Note: the PDK is modified. The flow below ran on IHP SG13G2 with a modified .lib file, in which the cells' delays, pin capacitances and power were randomly rescaled. The results are therefore not those of the original IHP SG13G2. The other PDK files (.lef, .gds, wire RC) are unchanged.

## config.mk

```make
export PLATFORM = ihp-sg13g2
export DESIGN_NAME = io_gpio_irq
export DESIGN_NICKNAME = d
export VERILOG_FILES = /design/src/rtl/io_gpio_irq.sv
export SDC_FILE = /design/constraint.sdc
export NUM_CORES = 1
export LEC_CHECK = 0
export BUFFER_PORTS_ARGS = -buffer_cell sg13g2_buf_2
export CORE_ASPECT_RATIO = 1.1
export CORE_UTILIZATION = 30
export DETAILED_ROUTE_END_ITERATION = 7
export LIB_FILES = /design/modified/sg13g2_stdcell_typ_1p20V_25C.lib
export PLACE_DENSITY = 0.64
export RECOVER_POWER = 100
export SETUP_SLACK_MARGIN = 0.2
export SLEW_MARGIN = 15
export SYNTH_ARGS = -nofsm -noshare
export SYNTH_HDL_FRONTEND = slang
export SYNTH_SLANG_ARGS = --single-unit
```

## constraint.sdc

```tcl
create_clock -name clk -period 0.8 [get_ports clk]
set_input_delay 0 -clock clk [delete_from_list [all_inputs] [get_ports clk]]
set_output_delay 0 -clock clk [all_outputs]
set_load 0.02 [all_outputs]
```

## src/rtl/io_gpio_irq.sv

```systemverilog
// GPIO controller with per-pin sync/glitch filter, edge-triggered sticky status and a level IRQ.
// Sits in the IO read-data daisy chain; unaddressed reads pass dma_io_rdata_in through.

module io_gpio_irq_pin #(
  parameter int DEB_CYCLES = 0
) (
  input  logic clk,
  input  logic rst_n,
  input  logic pin,
  input  logic rise_en,
  input  logic fall_en,
  output logic f,
  output logic ev
);
  logic s1, s, f_d;

  always_ff @(posedge clk or negedge rst_n) begin
    if (!rst_n) begin
      s1  <= 1'b0;
      s   <= 1'b0;
      f_d <= 1'b0;
    end else begin
      s1  <= pin;
      s   <= s1;
      f_d <= f;
    end
  end

  generate
    if (DEB_CYCLES == 0) begin : g_nofilt
      assign f = s;
    end else begin : g_filt
      localparam logic [7:0] LAST = 8'(DEB_CYCLES - 1);
      logic [7:0] cnt;
      logic       f_r;
      // f follows s only after s has disagreed for DEB_CYCLES consecutive cycles
      always_ff @(posedge clk or negedge rst_n) begin
        if (!rst_n) begin
          cnt <= '0;
          f_r <= 1'b0;
        end else if (s == f_r) begin
          cnt <= '0;
        end else if (cnt == LAST) begin
          cnt <= '0;
          f_r <= s;
        end else begin
          cnt <= cnt + 8'd1;
        end
      end
      assign f = f_r;
    end
  endgenerate

  assign ev = (f & ~f_d & rise_en) | (~f & f_d & fall_en);
endmodule

module io_gpio_irq #(
  parameter int          NGPIO      = 8,
  parameter logic [13:0] BASE_ADR   = 14'h3F88,
  parameter int          DEB_CYCLES = 0
) (
  input  logic             clk,
  input  logic             rst_n,
  input  logic             dma_io_we,
  input  logic [15:2]      dma_io_wadr,
  input  logic [31:0]      dma_io_wdata,
  input  logic [15:2]      dma_io_radr,
  input  logic             dma_io_radr_en,
  input  logic [31:0]      dma_io_rdata_in,
  output logic [31:0]      dma_io_rdata,
  input  logic [NGPIO-1:0] gpio_i,
  output logic [NGPIO-1:0] gpio_o,
  output logic [NGPIO-1:0] gpio_en,
  output logic             gpio_irq
);
  logic [13:0]      woff, roff;
  logic             whit, rhit;
  logic [7:0]       wsel;
  logic [NGPIO-1:0] wd, out_r, en_r, rise_r, fall_r, status_r, status_nxt, clr;
  logic [NGPIO-1:0] f_vec, ev_vec, rsel;
  logic             irq_r, rd_vld;
  logic [2:0]       rd_off;
  logic             unused_ok;

  assign woff = dma_io_wadr - BASE_ADR;
  assign roff = dma_io_radr - BASE_ADR;
  assign whit = dma_io_we && (woff < 14'd8);
  assign rhit = dma_io_radr_en && (roff < 14'd8);
  assign wsel = whit ? (8'b1 << woff[2:0]) : 8'b0;
  assign wd   = dma_io_wdata[NGPIO-1:0];
  assign unused_ok = ^dma_io_wdata;

  io_gpio_irq_pin #(.DEB_CYCLES(DEB_CYCLES)) u_pin [NGPIO-1:0] (
    .clk     (clk),
    .rst_n   (rst_n),
    .pin     (gpio_i),
    .rise_en (rise_r),
    .fall_en (fall_r),
    .f       (f_vec),
    .ev      (ev_vec)
  );

  // set has priority over a same-cycle W1C
  assign clr        = wsel[7] ? wd : '0;
  assign status_nxt = (status_r & ~clr) | ev_vec;

  always_ff @(posedge clk or negedge rst_n) begin
    if (!rst_n) begin
      out_r    <= '0;
      en_r     <= '0;
      rise_r   <= '0;
      fall_r   <= '0;
      status_r <= '0;
      irq_r    <= 1'b0;
      rd_vld   <= 1'b0;
      rd_off   <= '0;
    end else begin
      if (wsel[0])      out_r <= wd;
      else if (wsel[3]) out_r <= out_r | wd;
      else if (wsel[4]) out_r <= out_r & ~wd;
      if (wsel[2]) en_r   <= wd;
      if (wsel[5]) rise_r <= wd;
      if (wsel[6]) fall_r <= wd;
      status_r <= status_nxt;
      irq_r    <= |status_nxt;
      rd_vld   <= rhit;
      rd_off   <= roff[2:0];
    end
  end

  always_comb begin
    rsel = '0;
    case (rd_off)
      3'd0: rsel = out_r;
      3'd1: rsel = f_vec;
      3'd2: rsel = en_r;
      3'd5: rsel = rise_r;
      3'd6: rsel = fall_r;
      3'd7: rsel = status_r;
      default: rsel = '0;
    endcase
  end

  assign dma_io_rdata = rd_vld ? 32'(rsel) : dma_io_rdata_in;
  assign gpio_o   = out_r;
  assign gpio_en  = en_r;
  assign gpio_irq = irq_r;
endmodule

```

## ihp-sg13g2_excerpts/config.mk

```make
# From ihp-sg13g2/config.mk (excerpt)
# A value set with ?= is a default, which the design's own settings replace.
export DONT_USE_CELLS += \
sg13g2_lgcp_1 \
sg13g2_sighold \
sg13g2_slgcp_1 \
sg13g2_dfrbp_2
export CORE_MARGIN ?= 17.5
export PLACE_DENSITY ?= 0.65
export MIN_ROUTING_LAYER    ?= Metal2
export MAX_ROUTING_LAYER    ?= Metal5
```

## ihp-sg13g2_excerpts/tech.lef

```lef
# From ihp-sg13g2/lef/sg13g2_tech.lef (excerpt)
LAYER Metal2
  TYPE ROUTING ;
  DIRECTION VERTICAL ;
  PITCH 0.48 ;
  WIDTH 0.20 ;
END Metal2
LAYER Metal3
  TYPE ROUTING ;
  DIRECTION HORIZONTAL ;
  PITCH 0.42 ;
  WIDTH 0.20 ;
END Metal3
LAYER Metal4
  TYPE ROUTING ;
  DIRECTION VERTICAL ;
  PITCH 0.48 ;
  WIDTH 0.20 ;
END Metal4
LAYER Metal5
  TYPE ROUTING ;
  DIRECTION HORIZONTAL ;
  PITCH 0.42 ;
  WIDTH 0.20 ;
END Metal5
# From ihp-sg13g2/lef/sg13g2_stdcell.lef (excerpt)
SITE CoreSite
  CLASS CORE ;
  SIZE 0.48 BY 3.78 ;
END CoreSite
```

## ihp-sg13g2_excerpts/setRC.tcl

```tcl
# From ihp-sg13g2/setRC.tcl (excerpt)
# kohm/um and pF/um, for estimates until the routed wires are extracted.
set_layer_rc -layer Metal2 -resistance 2.53519E-03 -capacitance 1.69121E-04
set_layer_rc -layer Metal3 -resistance 1.54329E-03 -capacitance 1.82832E-04
set_layer_rc -layer Metal4 -resistance 6.31424E-04 -capacitance 1.66454E-04
set_layer_rc -layer Metal5 -resistance 6.84051E-04 -capacitance 8.57431E-05
set_wire_rc -signal -resistance 2.07259E-03 -capacitance 1.73072E-04
set_wire_rc -clock -resistance 2.48603E-03 -capacitance 1.44812E-04
```

## ihp-sg13g2_excerpts/modified/cells.lib

```liberty
/* modified .lib: these are not the original PDK's values */
/* An excerpt, not the whole library; the values are the modified ones that the flow read. It holds,
   for a selection of cell families, the type with the most instances after synthesis (run 1). Some
   cells of the worst setup path after layout (run 1) are included. Delay tables are given for some
   arcs of that path, cut to the rows and columns near its slews and loads. Of an arc's conditions,
   only those that set its delay on the path are kept. The other tables are samples, cut to their
   first index points. Other cells, attributes and tables are omitted. */
/* /design/modified/sg13g2_stdcell_typ_1p20V_25C.lib (modified) */
library (sg13g2_stdcell_typ_1p20V_25C) {
  delay_model : table_lookup;
  capacitive_load_unit (1,pf);
  leakage_power_unit : "1pW";
  time_unit : "1ns";
  voltage_unit : "1V";
  nom_voltage : 1.2;
  power_lut_template (POWER_7x7ds1) {
    variable_1 : input_transition_time;
    variable_2 : total_output_net_capacitance;
  }
  lu_table_template (TIMING_DELAY_7x7ds1) {
    variable_1 : input_net_transition;
    variable_2 : total_output_net_capacitance;
  }
  power_lut_template (passive_POWER_7x1ds1) {
    variable_1 : input_transition_time;
  }
  cell (sg13g2_a21oi_1) {
    area : 9.072;
    pin (Y) {
      direction : "output";
      function : "!((A1*A2)+B1)";
      max_capacitance : 0.3;
      timing () {
        related_pin : "B1";
        timing_sense : negative_unate;
        timing_type : combinational;
        when : "(A1 * !A2)";
        cell_fall (TIMING_DELAY_7x7ds1) {
          index_1 ("0.0186, 0.0966");
          index_2 ("0.001, 0.0234");
          values ( \
            "0.0182541, 0.0609695", \
            "0.0361198, 0.0988289" \
          );
        }
      }
    }
    pin (A1) {
      direction : "input";
      capacitance : 0.00271253;
    }
    pin (A2) {
      direction : "input";
      capacitance : 0.00274454;
    }
    pin (B1) {
      direction : "input";
      capacitance : 0.00259046;
    }
  }
  cell (sg13g2_a221oi_1) {
    area : 14.5152;
    cell_leakage_power : 247.834;
    pin (Y) {
      direction : "output";
      function : "!((A1*A2)+(B1*B2)+C1)";
      max_capacitance : 0.3;
      timing () {
        related_pin : "B1";
        timing_sense : negative_unate;
        timing_type : combinational;
        when : "(A1 * !A2 * B2 * !C1)";
        cell_rise (TIMING_DELAY_7x7ds1) {
          index_1 ("0.0186, 0.0966");
          index_2 ("0.001, 0.0234, 0.039");
          values ( \
            "0.0782572, 0.24291, 0.355705", \
            "0.100126, 0.267279, 0.380564" \
          );
        }
      }
    }
    pin (A1) {
      direction : "input";
      capacitance : 0.0026699;
    }
    pin (A2) {
      direction : "input";
      capacitance : 0.00270222;
    }
    pin (B1) {
      direction : "input";
      capacitance : 0.00263208;
    }
    pin (B2) {
      direction : "input";
      capacitance : 0.00271853;
    }
    pin (C1) {
      direction : "input";
      capacitance : 0.00257031;
    }
  }
  cell (sg13g2_and2_1) {
    area : 9.072;
    cell_leakage_power : 286.229;
    pin (X) {
      direction : "output";
      function : "(A*B)";
      max_capacitance : 0.3;
      timing () {
        related_pin : "A";
        timing_sense : positive_unate;
        timing_type : combinational;
        cell_rise (TIMING_DELAY_7x7ds1) {
          index_1 ("0.0186, 0.0966");
          index_2 ("0.001, 0.0234");
          values ( \
            "0.051712, 0.105364", \
            "0.07682, 0.131231" \
          );
        }
      }
    }
    pin (A) {
      direction : "input";
      capacitance : 0.00284767;
    }
    pin (B) {
      direction : "input";
      capacitance : 0.00284045;
    }
  }
  cell (sg13g2_buf_1) {
    area : 7.2576;
    cell_leakage_power : 319.919;
    pin (X) {
      direction : "output";
      function : "A";
      max_capacitance : 0.3;
    }
    pin (A) {
      direction : "input";
      capacitance : 0.00244446;
    }
  }
  cell (sg13g2_buf_2) {
    area : 9.072;
    pin (X) {
      direction : "output";
      function : "A";
      max_capacitance : 0.6;
      timing () {
        related_pin : "A";
        timing_sense : positive_unate;
        timing_type : combinational;
        cell_rise (TIMING_DELAY_7x7ds1) {
          index_1 ("0.0966, 0.174");
          index_2 ("0.001, 0.0468");
          values ( \
            "0.0850926, 0.149898", \
            "0.107137, 0.17329" \
          );
        }
        cell_fall (TIMING_DELAY_7x7ds1) {
          index_1 ("0.0186, 0.0966");
          index_2 ("0.001, 0.0468");
          values ( \
            "0.0555534, 0.111537", \
            "0.0885691, 0.145736" \
          );
        }
      }
    }
    pin (A) {
      direction : "input";
      capacitance : 0.0028288;
    }
  }
  cell (sg13g2_dfrbpq_1) {
    area : 48.9888;
    cell_leakage_power : 1015.93;
    pin (Q) {
      direction : "output";
      function : "IQ";
      max_capacitance : 0.3;
    }
    pin (CLK) {
      direction : "input";
      capacitance : 0.00326822;
      internal_power () {
        rise_power (passive_POWER_7x1ds1) {
          index_1 ("0.0186, 0.0966");
          values ( \
            "0.0112677, 0.0108737" \
          );
        }
      }
    }
    pin (D) {
      direction : "input";
      capacitance : 0.00167515;
    }
    pin (RESET_B) {
      direction : "input";
      capacitance : 0.00600226;
    }
    ff (IQ,IQN) {
      clear : "RESET_B'";
      clocked_on : "CLK";
      next_state : "D";
    }
  }
  cell (sg13g2_dfrbpq_2) {
    area : 50.8032;
    pin (Q) {
      direction : "output";
      function : "IQ";
      max_capacitance : 0.6;
      timing () {
        related_pin : "CLK";
        timing_sense : non_unate;
        timing_type : rising_edge;
        cell_rise (TIMING_DELAY_7x7ds1) {
          index_1 ("0.0186, 0.0966, 0.174");
          index_2 ("0.0468, 0.078, 0.1296");
          values ( \
            "0.181826, 0.214931, 0.269353", \
            "0.210357, 0.243436, 0.29793", \
            "0.229867, 0.262915, 0.317308" \
          );
        }
      }
    }
    pin (CLK) {
      direction : "input";
      capacitance : 0.00327929;
    }
    pin (D) {
      direction : "input";
      capacitance : 0.00167947;
    }
    pin (RESET_B) {
      direction : "input";
      capacitance : 0.00605425;
    }
    ff (IQ,IQN) {
      clear : "RESET_B'";
      clocked_on : "CLK";
      next_state : "D";
    }
  }
  cell (sg13g2_inv_1) {
    area : 5.4432;
    cell_leakage_power : 131.677;
    pin (Y) {
      direction : "output";
      function : "!(A)";
      max_capacitance : 0.3;
      timing () {
        related_pin : "A";
        timing_sense : negative_unate;
        timing_type : combinational;
        cell_rise (TIMING_DELAY_7x7ds1) {
          index_1 ("0.0186, 0.0966, 0.174");
          index_2 ("0.001, 0.0234");
          values ( \
            "0.0111049, 0.0458443", \
            "0.02151, 0.0687847", \
            "0.026708, 0.0869562" \
          );
        }
      }
    }
    pin (A) {
      direction : "input";
      capacitance : 0.00344094;
    }
  }
  cell (sg13g2_mux2_1) {
    area : 18.144;
    cell_leakage_power : 679.896;
    pin (X) {
      direction : "output";
      function : "(!S*A0)+(S*A1)";
      max_capacitance : 0.3;
      timing () {
        related_pin : "A1";
        timing_sense : positive_unate;
        timing_type : combinational;
        cell_fall (TIMING_DELAY_7x7ds1) {
          index_1 ("0.0186, 0.0966");
          index_2 ("0.001, 0.0234");
          values ( \
            "0.0562562, 0.0996254", \
            "0.0746315, 0.118573" \
          );
        }
      }
      timing () {
        related_pin : "S";
        timing_sense : negative_unate;
        timing_type : combinational;
        when : "(A0 * !A1)";
        cell_fall (TIMING_DELAY_7x7ds1) {
          index_1 ("0.0186, 0.0966");
          index_2 ("0.001, 0.0234");
          values ( \
            "0.0803921, 0.118717", \
            "0.0997554, 0.138038" \
          );
        }
      }
      internal_power () {
        related_pin : "S";
        rise_power (POWER_7x7ds1) {
          index_1 ("0.0186, 0.0966, 0.174");
          index_2 ("0.001, 0.0234");
          values ( \
            "0.0108921, 0.0113488", \
            "0.0107825, 0.0112161", \
            "0.0107451, 0.0110937" \
          );
        }
      }
    }
    pin (A0) {
      direction : "input";
      capacitance : 0.00308641;
    }
    pin (A1) {
      direction : "input";
      capacitance : 0.00320192;
    }
    pin (S) {
      direction : "input";
      capacitance : 0.00560584;
    }
  }
  cell (sg13g2_nand2_1) {
    area : 7.2576;
    cell_leakage_power : 229.113;
    pin (Y) {
      direction : "output";
      function : "!(A*B)";
      max_capacitance : 0.3;
      timing () {
        related_pin : "A";
        timing_sense : negative_unate;
        timing_type : combinational;
        cell_rise (TIMING_DELAY_7x7ds1) {
          index_1 ("0.0186, 0.0966");
          index_2 ("0.001, 0.0234, 0.039");
          values ( \
            "0.0224908, 0.0859917, 0.128795", \
            "0.0432685, 0.128218, 0.172548" \
          );
        }
      }
    }
    pin (A) {
      direction : "input";
      capacitance : 0.00274163;
    }
    pin (B) {
      direction : "input";
      capacitance : 0.00282921;
    }
  }
  cell (sg13g2_nor2b_1) {
    area : 9.072;
    cell_leakage_power : 263.121;
    pin (Y) {
      direction : "output";
      function : "!(A+!B_N)";
      max_capacitance : 0.3;
      timing () {
        related_pin : "A";
        timing_sense : negative_unate;
        timing_type : combinational;
        cell_rise (TIMING_DELAY_7x7ds1) {
          index_1 ("0.0186, 0.0966");
          index_2 ("0.001, 0.0234, 0.039");
          values ( \
            "0.0296705, 0.141194, 0.216935", \
            "0.0489334, 0.170822, 0.24666" \
          );
        }
      }
    }
    pin (A) {
      direction : "input";
      capacitance : 0.00280654;
    }
    pin (B_N) {
      direction : "input";
      capacitance : 0.00217529;
    }
  }
  cell (sg13g2_o21ai_1) {
    area : 9.072;
    cell_leakage_power : 365.99;
    pin (Y) {
      direction : "output";
      function : "!((A1+A2)*B1)";
      max_capacitance : 0.3;
      timing () {
        related_pin : "A1";
        timing_sense : negative_unate;
        timing_type : combinational;
        cell_rise (TIMING_DELAY_7x7ds1) {
          index_1 ("0.0186, 0.0966, 0.174");
          index_2 ("0.001, 0.0234, 0.039");
          values ( \
            "0.0447838, 0.14983, 0.221759", \
            "0.0638834, 0.171541, 0.24366", \
            "0.0763023, 0.190123, 0.262505" \
          );
        }
      }
      internal_power () {
        related_pin : "B1";
        rise_power (POWER_7x7ds1) {
          index_1 ("0.0186, 0.0966, 0.174");
          index_2 ("0.001, 0.0234");
          values ( \
            "0.00208863, 0.002722", \
            "0.00189948, 0.00243091", \
            "0.00208235, 0.00225251" \
          );
        }
      }
    }
    pin (A1) {
      direction : "input";
      capacitance : 0.00333783;
    }
    pin (A2) {
      direction : "input";
      capacitance : 0.00330719;
    }
    pin (B1) {
      direction : "input";
      capacitance : 0.00317753;
    }
  }
  cell (sg13g2_or4_1) {
    area : 14.5152;
    cell_leakage_power : 233.325;
    pin (X) {
      direction : "output";
      function : "(A+B+C+D)";
      max_capacitance : 0.3;
      timing () {
        related_pin : "A";
        timing_sense : positive_unate;
        timing_type : combinational;
        cell_rise (TIMING_DELAY_7x7ds1) {
          index_1 ("0.0186, 0.0966, 0.174");
          index_2 ("0.001, 0.0234");
          values ( \
            "0.0493115, 0.100149", \
            "0.0807599, 0.131486", \
            "0.102491, 0.154119" \
          );
        }
      }
    }
    pin (A) {
      direction : "input";
      capacitance : 0.00295015;
    }
    pin (B) {
      direction : "input";
      capacitance : 0.00284675;
    }
    pin (C) {
      direction : "input";
      capacitance : 0.0028094;
    }
    pin (D) {
      direction : "input";
      capacitance : 0.00271581;
    }
  }
}
```

Results with the modified .lib:
Cells and area after synthesis (run 1), for the excerpt's cell types
{"cell": "dfrbpq_1", "n": 69, "area_um2": 3380.2}
{"cell": "mux2_1", "n": 40, "area_um2": 725.8}
{"cell": "o21ai_1", "n": 34, "area_um2": 308.4}
{"cell": "nand2_1", "n": 31, "area_um2": 225.0}
{"cell": "nor2b_1", "n": 25, "area_um2": 226.8}
{"cell": "inv_1", "n": 17, "area_um2": 92.5}
{"cell": "buf_1", "n": 11, "area_um2": 79.8}
{"cell": "and2_1", "n": 8, "area_um2": 72.6}
{"cell": "a221oi_1", "n": 7, "area_um2": 101.6}
{"cell": "a21oi_1", "n": 7, "area_um2": 63.5}
{"cell": "buf_2", "n": 3, "area_um2": 27.2}
{"cell": "or4_1", "n": 2, "area_um2": 29.0}
{"cell": "types not in the excerpt (17)", "n": 88, "area_um2": 1024.9}
{"cell": "all cells", "n": 342, "area_um2": 6357.4}

Worst setup path after layout (run 1), arc by arc
Loads are pin plus wire capacitance. Wire resistance can move a delay away from a plain table lookup.
{"block": "layout_launch", "path_type": "register to output", "launch_clk_at_ns": 0.2744}
{"cell": "dfrbpq_2", "arc": "CLK->Q", "edges": "rise->rise", "input_wire_delay_ns": 0.0000, "in_slew_ns": 0.0246, "fanout": 7, "output_load_pF": 0.0681, "arc_delay_ns": 0.2056}
{"cell": "buf_2", "arc": "A->X", "edges": "rise->rise", "input_wire_delay_ns": 0.0010, "in_slew_ns": 0.1096, "fanout": 4, "output_load_pF": 0.0241, "arc_delay_ns": 0.1215}
{"cell": "mux2_1", "arc": "S->X", "edges": "rise->fall", "input_wire_delay_ns": 0.0003, "in_slew_ns": 0.0554, "fanout": 1, "output_load_pF": 0.0046, "arc_delay_ns": 0.0956}
{"cell": "a221oi_1", "arc": "B1->Y", "edges": "fall->rise", "input_wire_delay_ns": 0.0000, "in_slew_ns": 0.0226, "fanout": 1, "output_load_pF": 0.0038, "arc_delay_ns": 0.0997}
{"cell": "a21oi_1", "arc": "B1->Y", "edges": "rise->fall", "input_wire_delay_ns": 0.0000, "in_slew_ns": 0.0960, "fanout": 1, "output_load_pF": 0.0065, "arc_delay_ns": 0.0514}
{"cell": "mux2_1", "arc": "A1->X", "edges": "fall->fall", "input_wire_delay_ns": 0.0001, "in_slew_ns": 0.0479, "fanout": 1, "output_load_pF": 0.0057, "arc_delay_ns": 0.0723}
{"cell": "buf_2", "arc": "A->X", "edges": "fall->fall", "input_wire_delay_ns": 0.0000, "in_slew_ns": 0.0244, "fanout": 1, "output_load_pF": 0.0259, "arc_delay_ns": 0.0882}
{"block": "layout_path_end", "arrival_time_ns": 1.0107, "required_ns": 0.8000, "setup_slack_ns": -0.2107}

Results with the modified .lib:
==> run summary, run 1 <==
DRT iter0 DRCs -> 155
FF+latch count, synth -> 69
Startpoint Class -> flop
htree depth -> 4
final WL -> 16900 µm
post-layout instance area -> 0.00943 mm²
synthesized instance count -> 342
outcome -> finished, violations left
Well-Tap Cells -> 0
Fillers -> 1260
total congestion overflow -> 0
clk sinks -> 69
drt drc -> 0
Vias -> 3430
WL/cell -> 28.9 µm
Top Ports -> 153
worst skew pair latency -> 0.28 ns
Clock Path Buffers -> 2
crit path DAT -> 1.01 ns
core area -> 0.0209 mm²
synth warn -> 1
Die Area -> 0.0326 mm²
critical setup path kind -> reg -> out
Worst Hold Depth -> 5
largest net degree at the start of global routing -> 17
fmax -> 989 MHz
final slew viol count -> 0
Fin. Hold Viols -> 0
Worst Skew -> 0.00754 ns
Static Leak -> 1510 nW
peak fanout along the critical path -> 7
TritonCTS clock tree -> done
ANT nets after route -> 0
worst path required time -> 0.80 ns
Seq/Total Area, Yosys -> 0.532
Die Y -> 188 µm
Comb power frac -> 0.075
CTS clk-pin slew, worst paths -> 0.03 ns
vias in the first global route -> 3546
Fin Setup TNS -> -1.45 ns
fin crit share -> 1.26
gr usage total -> 0.0708
Final WS setup -> -0.211 ns
Relative slew margins -> 0.863
area of the mapped netlist -> 0.00636 mm²
Net Sw Frac -> 0.156
peak supply drop -> 14.9 mV
register share of total power -> 0.434
Clk network pwr share -> 0.491
sum of net half-perimeters after detailed placement -> 12900 µm
first-pass GRT wire length -> 25600 µm
initial antenna violation count -> 0
Mapped Nets -> 446
Avg Inst Size Synth -> 18.6 µm²
drt via density -> 5.87
share of cells above drive strength 1 -> 0.257
Layout Nets -> 679
Final Setup Violations -> 8
Final Wtd Congestion -> 0.540
post-synth cell types -> 29
Num CTS Buffers -> 17
Pint -> 0.00921 W
Root Buffer -> buf_8
most frequent cells in the layout -> buf_2 (106), buf_1 (79), dfrbpq_1 (64)
min Tclk post-route -> 1.01 ns
area grow syn2layout -> 48.3%
most common cell after layout, fill and taps aside -> buf_2
n_diodes -> 0
Die X -> 174 µm
switching power -> 0.00170 W
IO buf count -> 128
RSZ-0062 raised after global routing -> yes
crit end category -> primary output
worst slew pin tran -> 0.344 ns
initial core utilization -> 0.304
hold crit path type -> in -> reg
Row Count -> 40
DP Area -> 0.00797 mm²
Max Cap Violations -> 0
max-fanout violation count -> 1
Cell Pwr Density -> 1160 mW/mm²
Pre-Repair DR Iteration Count -> 4
Reg2Reg Depth -> 5
failing checks -> max-fanout violations, negative setup slack
-- power by group through the flow --
stage | sequential [W] | clock, W | combinational, W
floorplan | 0.00475 | 0 | 0.000252
global placement | 0.00476 | 0 | 0.000648
detailed placement | 0.00476 | 0 | 0.000659
CTS | 0.00474 | 0.00542 | 0.000822
global route | 0.00474 | 0.00561 | 0.000867
finish | 0.00474 | 0.00536 | 0.000816
-- worst paths after layout --
path                            startpoint         endpoint  slack [ns]
min in group asynchronous            rst_n     u_pin[5].f_d        0.14
setup reg to reg                u_pin[4].f         gpio_irq        0.02
hold reg to reg                u_pin[2].s1       u_pin[2].f        0.14
setup / recovery                 rd_off[2]  dma_io_rdata[0]       -0.21
max in group asynchronous            rst_n        gpio_o[7]        0.35
hold / removal             dma_io_wdata[3]      status_r[3]        0.02
-- area by class of cell --
| cell class | count | area (µm²) | share of cell area |
|---|---|---|---|
| clock buffers | 17 | 749 | 0.0795 |
| clock inverters | 11 | 59.9 | 0.00635 |
| flip-flops and latches | 69 | 3390 | 0.359 |
| inverters | 17 | 92.5 | 0.00981 |
| multi-input cells | 237 | 2710 | 0.287 |
| repair buffers | 233 | 2430 | 0.258 |
-- critical path: stages (launching register included) --
cell	delay (ns)
dfrbpq_2	0.21
buf_2	0.12
mux2_1	0.10
a221oi_1	0.10
a21oi_1	0.05
mux2_1	0.07
buf_2	0.09
-- cell families (layout without fill, tap and decap cells) --
| family | after synthesis | in the layout | share of synthesized area |
|---|---|---|---|
| buffers and inverters | 36 | 278 | 0.0428 |
| AOI/OAI and AO/OA | 55 | 55 | 0.0864 |
| DFF | 69 | 69 | 0.532 |
| muxes | 41 | 41 | 0.120 |
| and+or+nand+nor | 141 | 141 | 0.219 |
-- metal layers --
metal | wire length, µm | GRT usage | part of all wire
Metal2 | 9560 | 0.184 | 0.57
Metal3 | 7000 | 0.107 | 0.41
Metal4 | 346 | 0.000551 | 0.020
Metal5 | 0 | 0 | 0
-- flip-flops by register name, summed over array words and instances (netlist names) --
| signal | count |
|---|---|
| u_pin.f | 8 |
| gpio_o | 8 |
| u_pin.s1 | 8 |
| gpio_en | 8 |
| fall_r | 8 |
| gpio_irq | 1 |
| status_r | 8 |
| rd_off | 3 |
| u_pin.f_d | 8 |
| rd_vld | 1 |
| rise_r | 8 |
-- synth_stat cells --
cell type	count	area [µm²]
mux4_1	1	38.1
dfrbpq_1	69	3380
mux2_1	40	726
or2_1	2	18.1
and4_1	3	43.5
nand3_1	9	81.6
nand2_1	31	225
buf_1	11	79.8
nor3_2	1	16.3
nand2b_2	1	14.5
nor2b_1	25	227
nor4_1	8	87.1
or3_1	1	12.7
nand3b_1	17	216
nand2b_1	2	18.1
and2_1	8	72.6
inv_1	17	92.5
nor4_2	2	43.5
nand4_1	13	142
a22oi_1	7	75.9
and3_1	5	63.5
nor3_1	1	9.07
or4_1	2	29.0
o21ai_1	34	308
a221oi_1	7	102
a21oi_1	7	63.5
buf_2	3	27.2
buf_4	5	72.6
nor2_1	10	72.6
-- repair_timing --
action                     4_1_cts  5_1_grt
hold endpoints to repair        46        0
hold buffers                    32        0
gates resized for setup         27       13
setup buffers                    8        2
setup endpoints to repair       37       42
pin swaps                       10        6
-- stage by stage --
stage / power [W] / util / cells / setup slack, ns / hold WS [ns]
2_1_floorplan: 0.00500 / - / 342 / 0.0596 / 0.0245
5_1_grt: 0.0112 / 0.451 / 584 / -0.294 / 0.00296
3_5_place_dp: 0.00542 / 0.381 / 514 / -0.115 / 0.0773
6_report: 0.0109 / 0.451 / 584 / -0.211 / 0.0209
3_3_place_gp: 0.00541 / 0.381 / 514 / -0.0654 / 0.0777
4_1_cts: 0.0110 / 0.455 / 582 / -0.233 / 0.00741
(Power assumes the default switching activity.)
==> run 2: changes to the inputs <==
--- a/config.mk
+++ b/config.mk
@@ -10,7 +10,7 @@
 export CORE_UTILIZATION = 30
 export DETAILED_ROUTE_END_ITERATION = 7
 export LIB_FILES = /design/modified/sg13g2_stdcell_typ_1p20V_25C.lib
-export PLACE_DENSITY = 0.64
+export PLACE_DENSITY = 0.62
 export RECOVER_POWER = 100
 export SETUP_SLACK_MARGIN = 0.2
 export SLEW_MARGIN = 15
==> constraint.sdc (replaced) <==
create_clock -name clk -period 1.17 [get_ports clk]
set_input_delay 0 -clock clk [delete_from_list [all_inputs] [get_ports clk]]
set_output_delay 0 -clock clk [all_outputs]
set_load 0.02 [all_outputs]
Results with the modified .lib:
==> run summary, run 2 (synthesized netlist as in run 1, its figures left out) <==
peak supply drop -> 10.2 mV
failing checks -> max-fanout violations
initial antenna violation count -> 0
total congestion overflow -> 0
hold crit path type -> in -> reg
IO buf count -> 128
CTS clk-pin slew, worst paths -> 0.03 ns
most frequent cell on the critical path -> mux2_1
max-fanout violation count -> 1
fin crit share -> 0.887
min Tclk post-route -> 1.04 ns
Final WS setup -> 0.132 ns
Slowest Stage Delay on Critical Path -> 0.20 ns
switching power -> 0.00115 W
Num CTS Buffers -> 17
post-layout instance area -> 0.00889 mm²
Worst Skew -> 0.00344 ns
Top Ports -> 153
most common cell after layout, fill and taps aside -> buf_1
initial core utilization -> 0.304
worst skew pair latency -> 0.27 ns
DRT iter0 DRCs -> 130
register share of total power -> 0.437
crit path DAT -> 1.04 ns
crit-path cells -> buf_1, mux2_1, a221oi_1, a21oi_1, mux2_1, buf_2
Row Count -> 40
Comb power frac -> 0.067
first-pass GRT wire length -> 24900 µm
sum of net half-perimeters after detailed placement -> 12600 µm
n_diodes -> 0
gr usage total -> 0.0679
vias in the first global route -> 3486
Final Wtd Congestion -> 0.535
worst path required time -> 1.17 ns
share of cells above drive strength 1 -> 0.196
drt drc -> 0
critical setup path kind -> reg -> out
crit end category -> primary output
htree depth -> 4
Fin Setup TNS -> 0 ns
Die Y -> 188 µm
worst slew pin tran -> 0.569 ns
area grow syn2layout -> 39.8%
largest net degree at the start of global routing -> 17
Static Leak -> 1530 nW
Relative slew margins -> 0.773
Vias -> 3299
DP Area -> 0.00764 mm²
Pre-Repair DR Iteration Count -> 4
Fin. Hold Viols -> 0
WP buf/inv -> 2
Startpoint Class -> flop
Max Cap Violations -> 0
Root Buffer -> buf_8
Well-Tap Cells -> 0
most frequent cells in the layout -> buf_1 (88), buf_2 (80), dfrbpq_1 (67)
ANT nets after route -> 0
core area -> 0.0209 mm²
clk sinks -> 69
Layout Nets -> 645
outcome -> finished, violations left
final slew viol count -> 0
Non-Filler Instances -> 550
RSZ-0062 raised after global routing -> yes
Pint -> 0.00624 W
pre-CTS setup slack -> 0.168 ns
Cell Pwr Density -> 832 mW/mm²
peak fanout along the critical path -> 7
drt via density -> 6.00
WL/cell -> 29.2 µm
worst hold slack -> 0.0245 ns
slowest CP cell -> dfrbpq_2
Final Setup Violations -> 0
Die Area -> 0.0326 mm²
Die X -> 174 µm
family with the most delay on the worst path -> buffers and inverters
Clock Path Buffers -> 2
DP Cell Count -> 492
TritonCTS clock tree -> done
fmax -> 964 MHz
Clk network pwr share -> 0.496
final WL -> 16100 µm
Fillers -> 1293
Net Sw Frac -> 0.156
## run 2: changes by cell type in the layout (fill, tap and decap cells not counted), sizes merged
cell	previous run	this run
buf	218	190
dlygate4sd3	32	26
## run 2: what timing repair did
action                                  in CTS  in global routing
hold buffers                                26                  0
resized for setup                           17                  5
setup buffers                                2                  2
pin swaps                                    0                  1
hold endpoints to repair                    49                  0
endpoints found under the setup margin       9                 19
## run 2: cell type report
type	instances	area (µm²)	area share
sequential	69	3380	0.381
multi-input combinational	237	2700	0.303
timing repair buffer	199	1910	0.215
clock inverter	11	59.9	0.00674
clock buffer	17	749	0.0843
inverter	17	92.5	0.0104
## run 2: through the flow
step	power, W	util
CTS	0.00746	0.430
detailed placement	0.00368	0.366
floorplan	0.00342	-
finish	0.00740	0.425
global route	0.00758	0.425
global placement	0.00367	0.366
## run 2: routing by layer
layer   vias to the layer above  wire length [µm]  part of all wire  track usage
Metal2                     1517              8800              0.55        0.177
Metal4                        0               490             0.030            0
Metal5                        -                 0                 0            0
Metal1                     1695                 -                 -            -
Metal3                       87              6790              0.42        0.103
## run 2: path summary, 6_finish.rpt
| check | from | end | slack [ns] | depth (start not counted) |
|---|---|---|---|---|
| min | dma_io_wadr[3] | rise_r[1] | 0.02 | 4 |
| max reg2reg | u_pin[7].f | gpio_irq | 0.30 | 5 |
| min in group asynchronous | rst_n | u_pin[6].f | 0.37 | 2 |
| max | rd_off[2] | dma_io_rdata[1] | 0.13 | 6 |
| min reg2reg | u_pin[0].s1 | u_pin[0].f | 0.15 | 0 |
| max in group asynchronous | rst_n | u_pin[7].f | 0.31 | 4 |
## run 2: worst register-to-register path, stage by stage, from the launching register on
cell	delay (ns)
dfrbpq_1	0.16
nand3b_1	0.10
and3_1	0.10
nand4_1	0.15
a22oi_1	0.11
nand4_1	0.14
## run 2: power groups by stage
| stage | combinational (W) | clock [W] | sequential, W |
|---|---|---|---|
| floorplan | 0.000171 | 0 | 0.00325 |
| global placement | 0.000415 | 0 | 0.00325 |
| detailed placement | 0.000423 | 0 | 0.00326 |
| CTS | 0.000513 | 0.00371 | 0.00324 |
| global route | 0.000530 | 0.00381 | 0.00324 |
| finish | 0.000496 | 0.00367 | 0.00324 |
==> run 3: changes to the inputs <==
--- a/config.mk
+++ b/config.mk
@@ -7,10 +7,11 @@
 export LEC_CHECK = 0
 export BUFFER_PORTS_ARGS = -buffer_cell sg13g2_buf_2
 export CORE_ASPECT_RATIO = 1.1
+export CORE_MARGIN = 25
 export CORE_UTILIZATION = 30
 export DETAILED_ROUTE_END_ITERATION = 7
 export LIB_FILES = /design/modified/sg13g2_stdcell_typ_1p20V_25C.lib
-export PLACE_DENSITY = 0.62
+export PLACE_DENSITY = 0.64
 export RECOVER_POWER = 100
 export SETUP_SLACK_MARGIN = 0.2
 export SLEW_MARGIN = 15
==> constraint.sdc (replaced) <==
create_clock -name clk -period 0.88 [get_ports clk]
set_input_delay 0 -clock clk [delete_from_list [all_inputs] [get_ports clk]]
set_output_delay 0 -clock clk [all_outputs]
set_load 0.02 [all_outputs]
Results with the modified .lib:
==> run summary, run 3 (synthesized netlist as in run 1, its figures left out) <==
Root Buffer -> buf_8
Die X -> 189 µm
sum of net half-perimeters after detailed placement -> 13800 µm
Die Y -> 203 µm
failing checks -> max-fanout violations, negative setup slack
Startpoint Class -> flop
Final Setup Violations -> 7
most frequent cells in the layout -> buf_2 (88), buf_1 (83), dfrbpq_1 (65)
Vias -> 3466
IO buf count -> 128
largest net degree at the start of global routing -> 17
Fin. Hold Viols -> 0
Clock Path Buffers -> 2
Cell Pwr Density -> 1050 mW/mm²
initial core utilization -> 0.304
Top Ports -> 153
RSZ-0062 raised after global routing -> yes
Power, Total -> 0.0100 W
Well-Tap Cells -> 0
final WL -> 18100 µm
DP Cell Count -> 501
n_diodes -> 0
Final Wtd Congestion -> 0.563
drt via density -> 5.99
fin crit share -> 1.13
DRT iter0 DRCs -> 172
Row Count -> 40
Layout Nets -> 674
Relative slew margins -> 0.862
Reg2Reg Depth -> 6
Max Cap Violations -> 0
Final WS setup -> -0.116 ns
Num CTS Buffers -> 17
crit path DAT -> 1.00 ns
peak supply drop -> 26.2 mV
CTS clk-pin slew, worst paths -> 0.03 ns
drt drc -> 0
share of cells above drive strength 1 -> 0.259
peak fanout along the critical path -> 8
htree depth -> 4
hold crit path type -> in -> reg
worst hold slack -> 0.0229 ns
first-pass GRT wire length -> 26300 µm
pre-CTS setup slack -> -0.0498 ns
max-fanout violation count -> 1
crit end category -> primary output
final slew viol count -> 0
Finished Core Util -> 0.456
vias in the first global route -> 3532
critical setup path kind -> reg -> out
Pre-Repair DR Iteration Count -> 4
clk sinks -> 69
TritonCTS clock tree -> done
total congestion overflow -> 0
R2R setup slack -> 0.08 ns
Die Area -> 0.0383 mm²
ANT nets after route -> 0
Fillers -> 1235
area grow syn2layout -> 50.1%
fmax -> 1000 MHz
min Tclk post-route -> 0.996 ns
worst skew pair latency -> 0.27 ns
outcome -> finished, violations left
core area -> 0.0209 mm²
worst path required time -> 0.88 ns
Worst Hold Depth -> 5
Worst Skew -> 0.00622 ns
gr usage total -> 0.0611
Static Leak -> 1510 nW
initial antenna violation count -> 0
most common cell after layout, fill and taps aside -> buf_2
WL/cell -> 31.3 µm
worst slew pin tran -> 0.347 ns
Non-Filler Instances -> 579
## run 3: cell count changes in the layout (fill, tap and decap cells not counted)
cell,before,now
nand2b_2,1,0
nand2b_1,2,3
dfrbpq_1,67,65
nor2b_1,25,12
nor2b_2,0,13
buf_8,6,26
dfrbpq_2,2,4
buf_1,88,83
dlygate4sd3_1,26,32
buf_2,80,88
## run 3: final timing paths
kind	start	to
min reg2reg	u_pin[3].s1	u_pin[3].f
max in group asynchronous	rst_n	u_pin[1].f_d
min	dma_io_wdata[3]	status_r[3]
max reg2reg	u_pin[6].f	status_r[6]
max	rd_off[2]	dma_io_rdata[1]
min in group asynchronous	rst_n	rd_off[0]
## run 3: critical path: stages (launching register included)
cell	delay, ns
dfrbpq_2	0.20
buf_8	0.11
mux2_1	0.10
a221oi_1	0.12
a21oi_2	0.05
mux2_1	0.07
buf_2	0.09
## run 3: where the power goes
group | switching (W) | internal (W)
Clock | 0.00124 | 0.00365
Sequential | 0.0000321 | 0.00427
Combinational | 0.000301 | 0.000502
Total | 0.00157 | 0.00843
## run 3: per-layer routing
layer | vias to the layer above | wire length [µm] | GRT usage
Metal4 | 2 | 459 | 0.000805
Metal3 | 86 | 7370 | 0.0918
Metal5 | - | 14 | 0
Metal1 | 1756 | - | -
Metal2 | 1622 | 10300 | 0.159
## run 3: what timing repair did
item                                    in CTS  in global routing
resized for setup                           15                 63
gates cloned                                 0                  0
hold buffers                                32                  0
endpoints found under the setup margin      33                 38
pin swaps                                   10                  2
hold endpoints to repair                    47                  0
setup buffers                               12                  6
## run 3: per-stage QoR
step / setup TNS (ns) / area, µm²
after floorplan: 0 / 6380
after global placement: -0.00806 / 7830
after detailed placement: -0.0550 / 7830
after CTS: -0.966 / 9330
after global routing: -1.29 / 9540
final: -0.715 / 9540
## run 3: final cells by class
cell class	count	area (µm²)	area share
Multi-Input combinational cell	237	2740	0.287
Timing Repair Buffer	228	2510	0.263
Sequential cell	69	3390	0.355
Clock buffer	17	749	0.0785
Inverter	17	92.5	0.00970
Clock inverter	11	59.9	0.00628
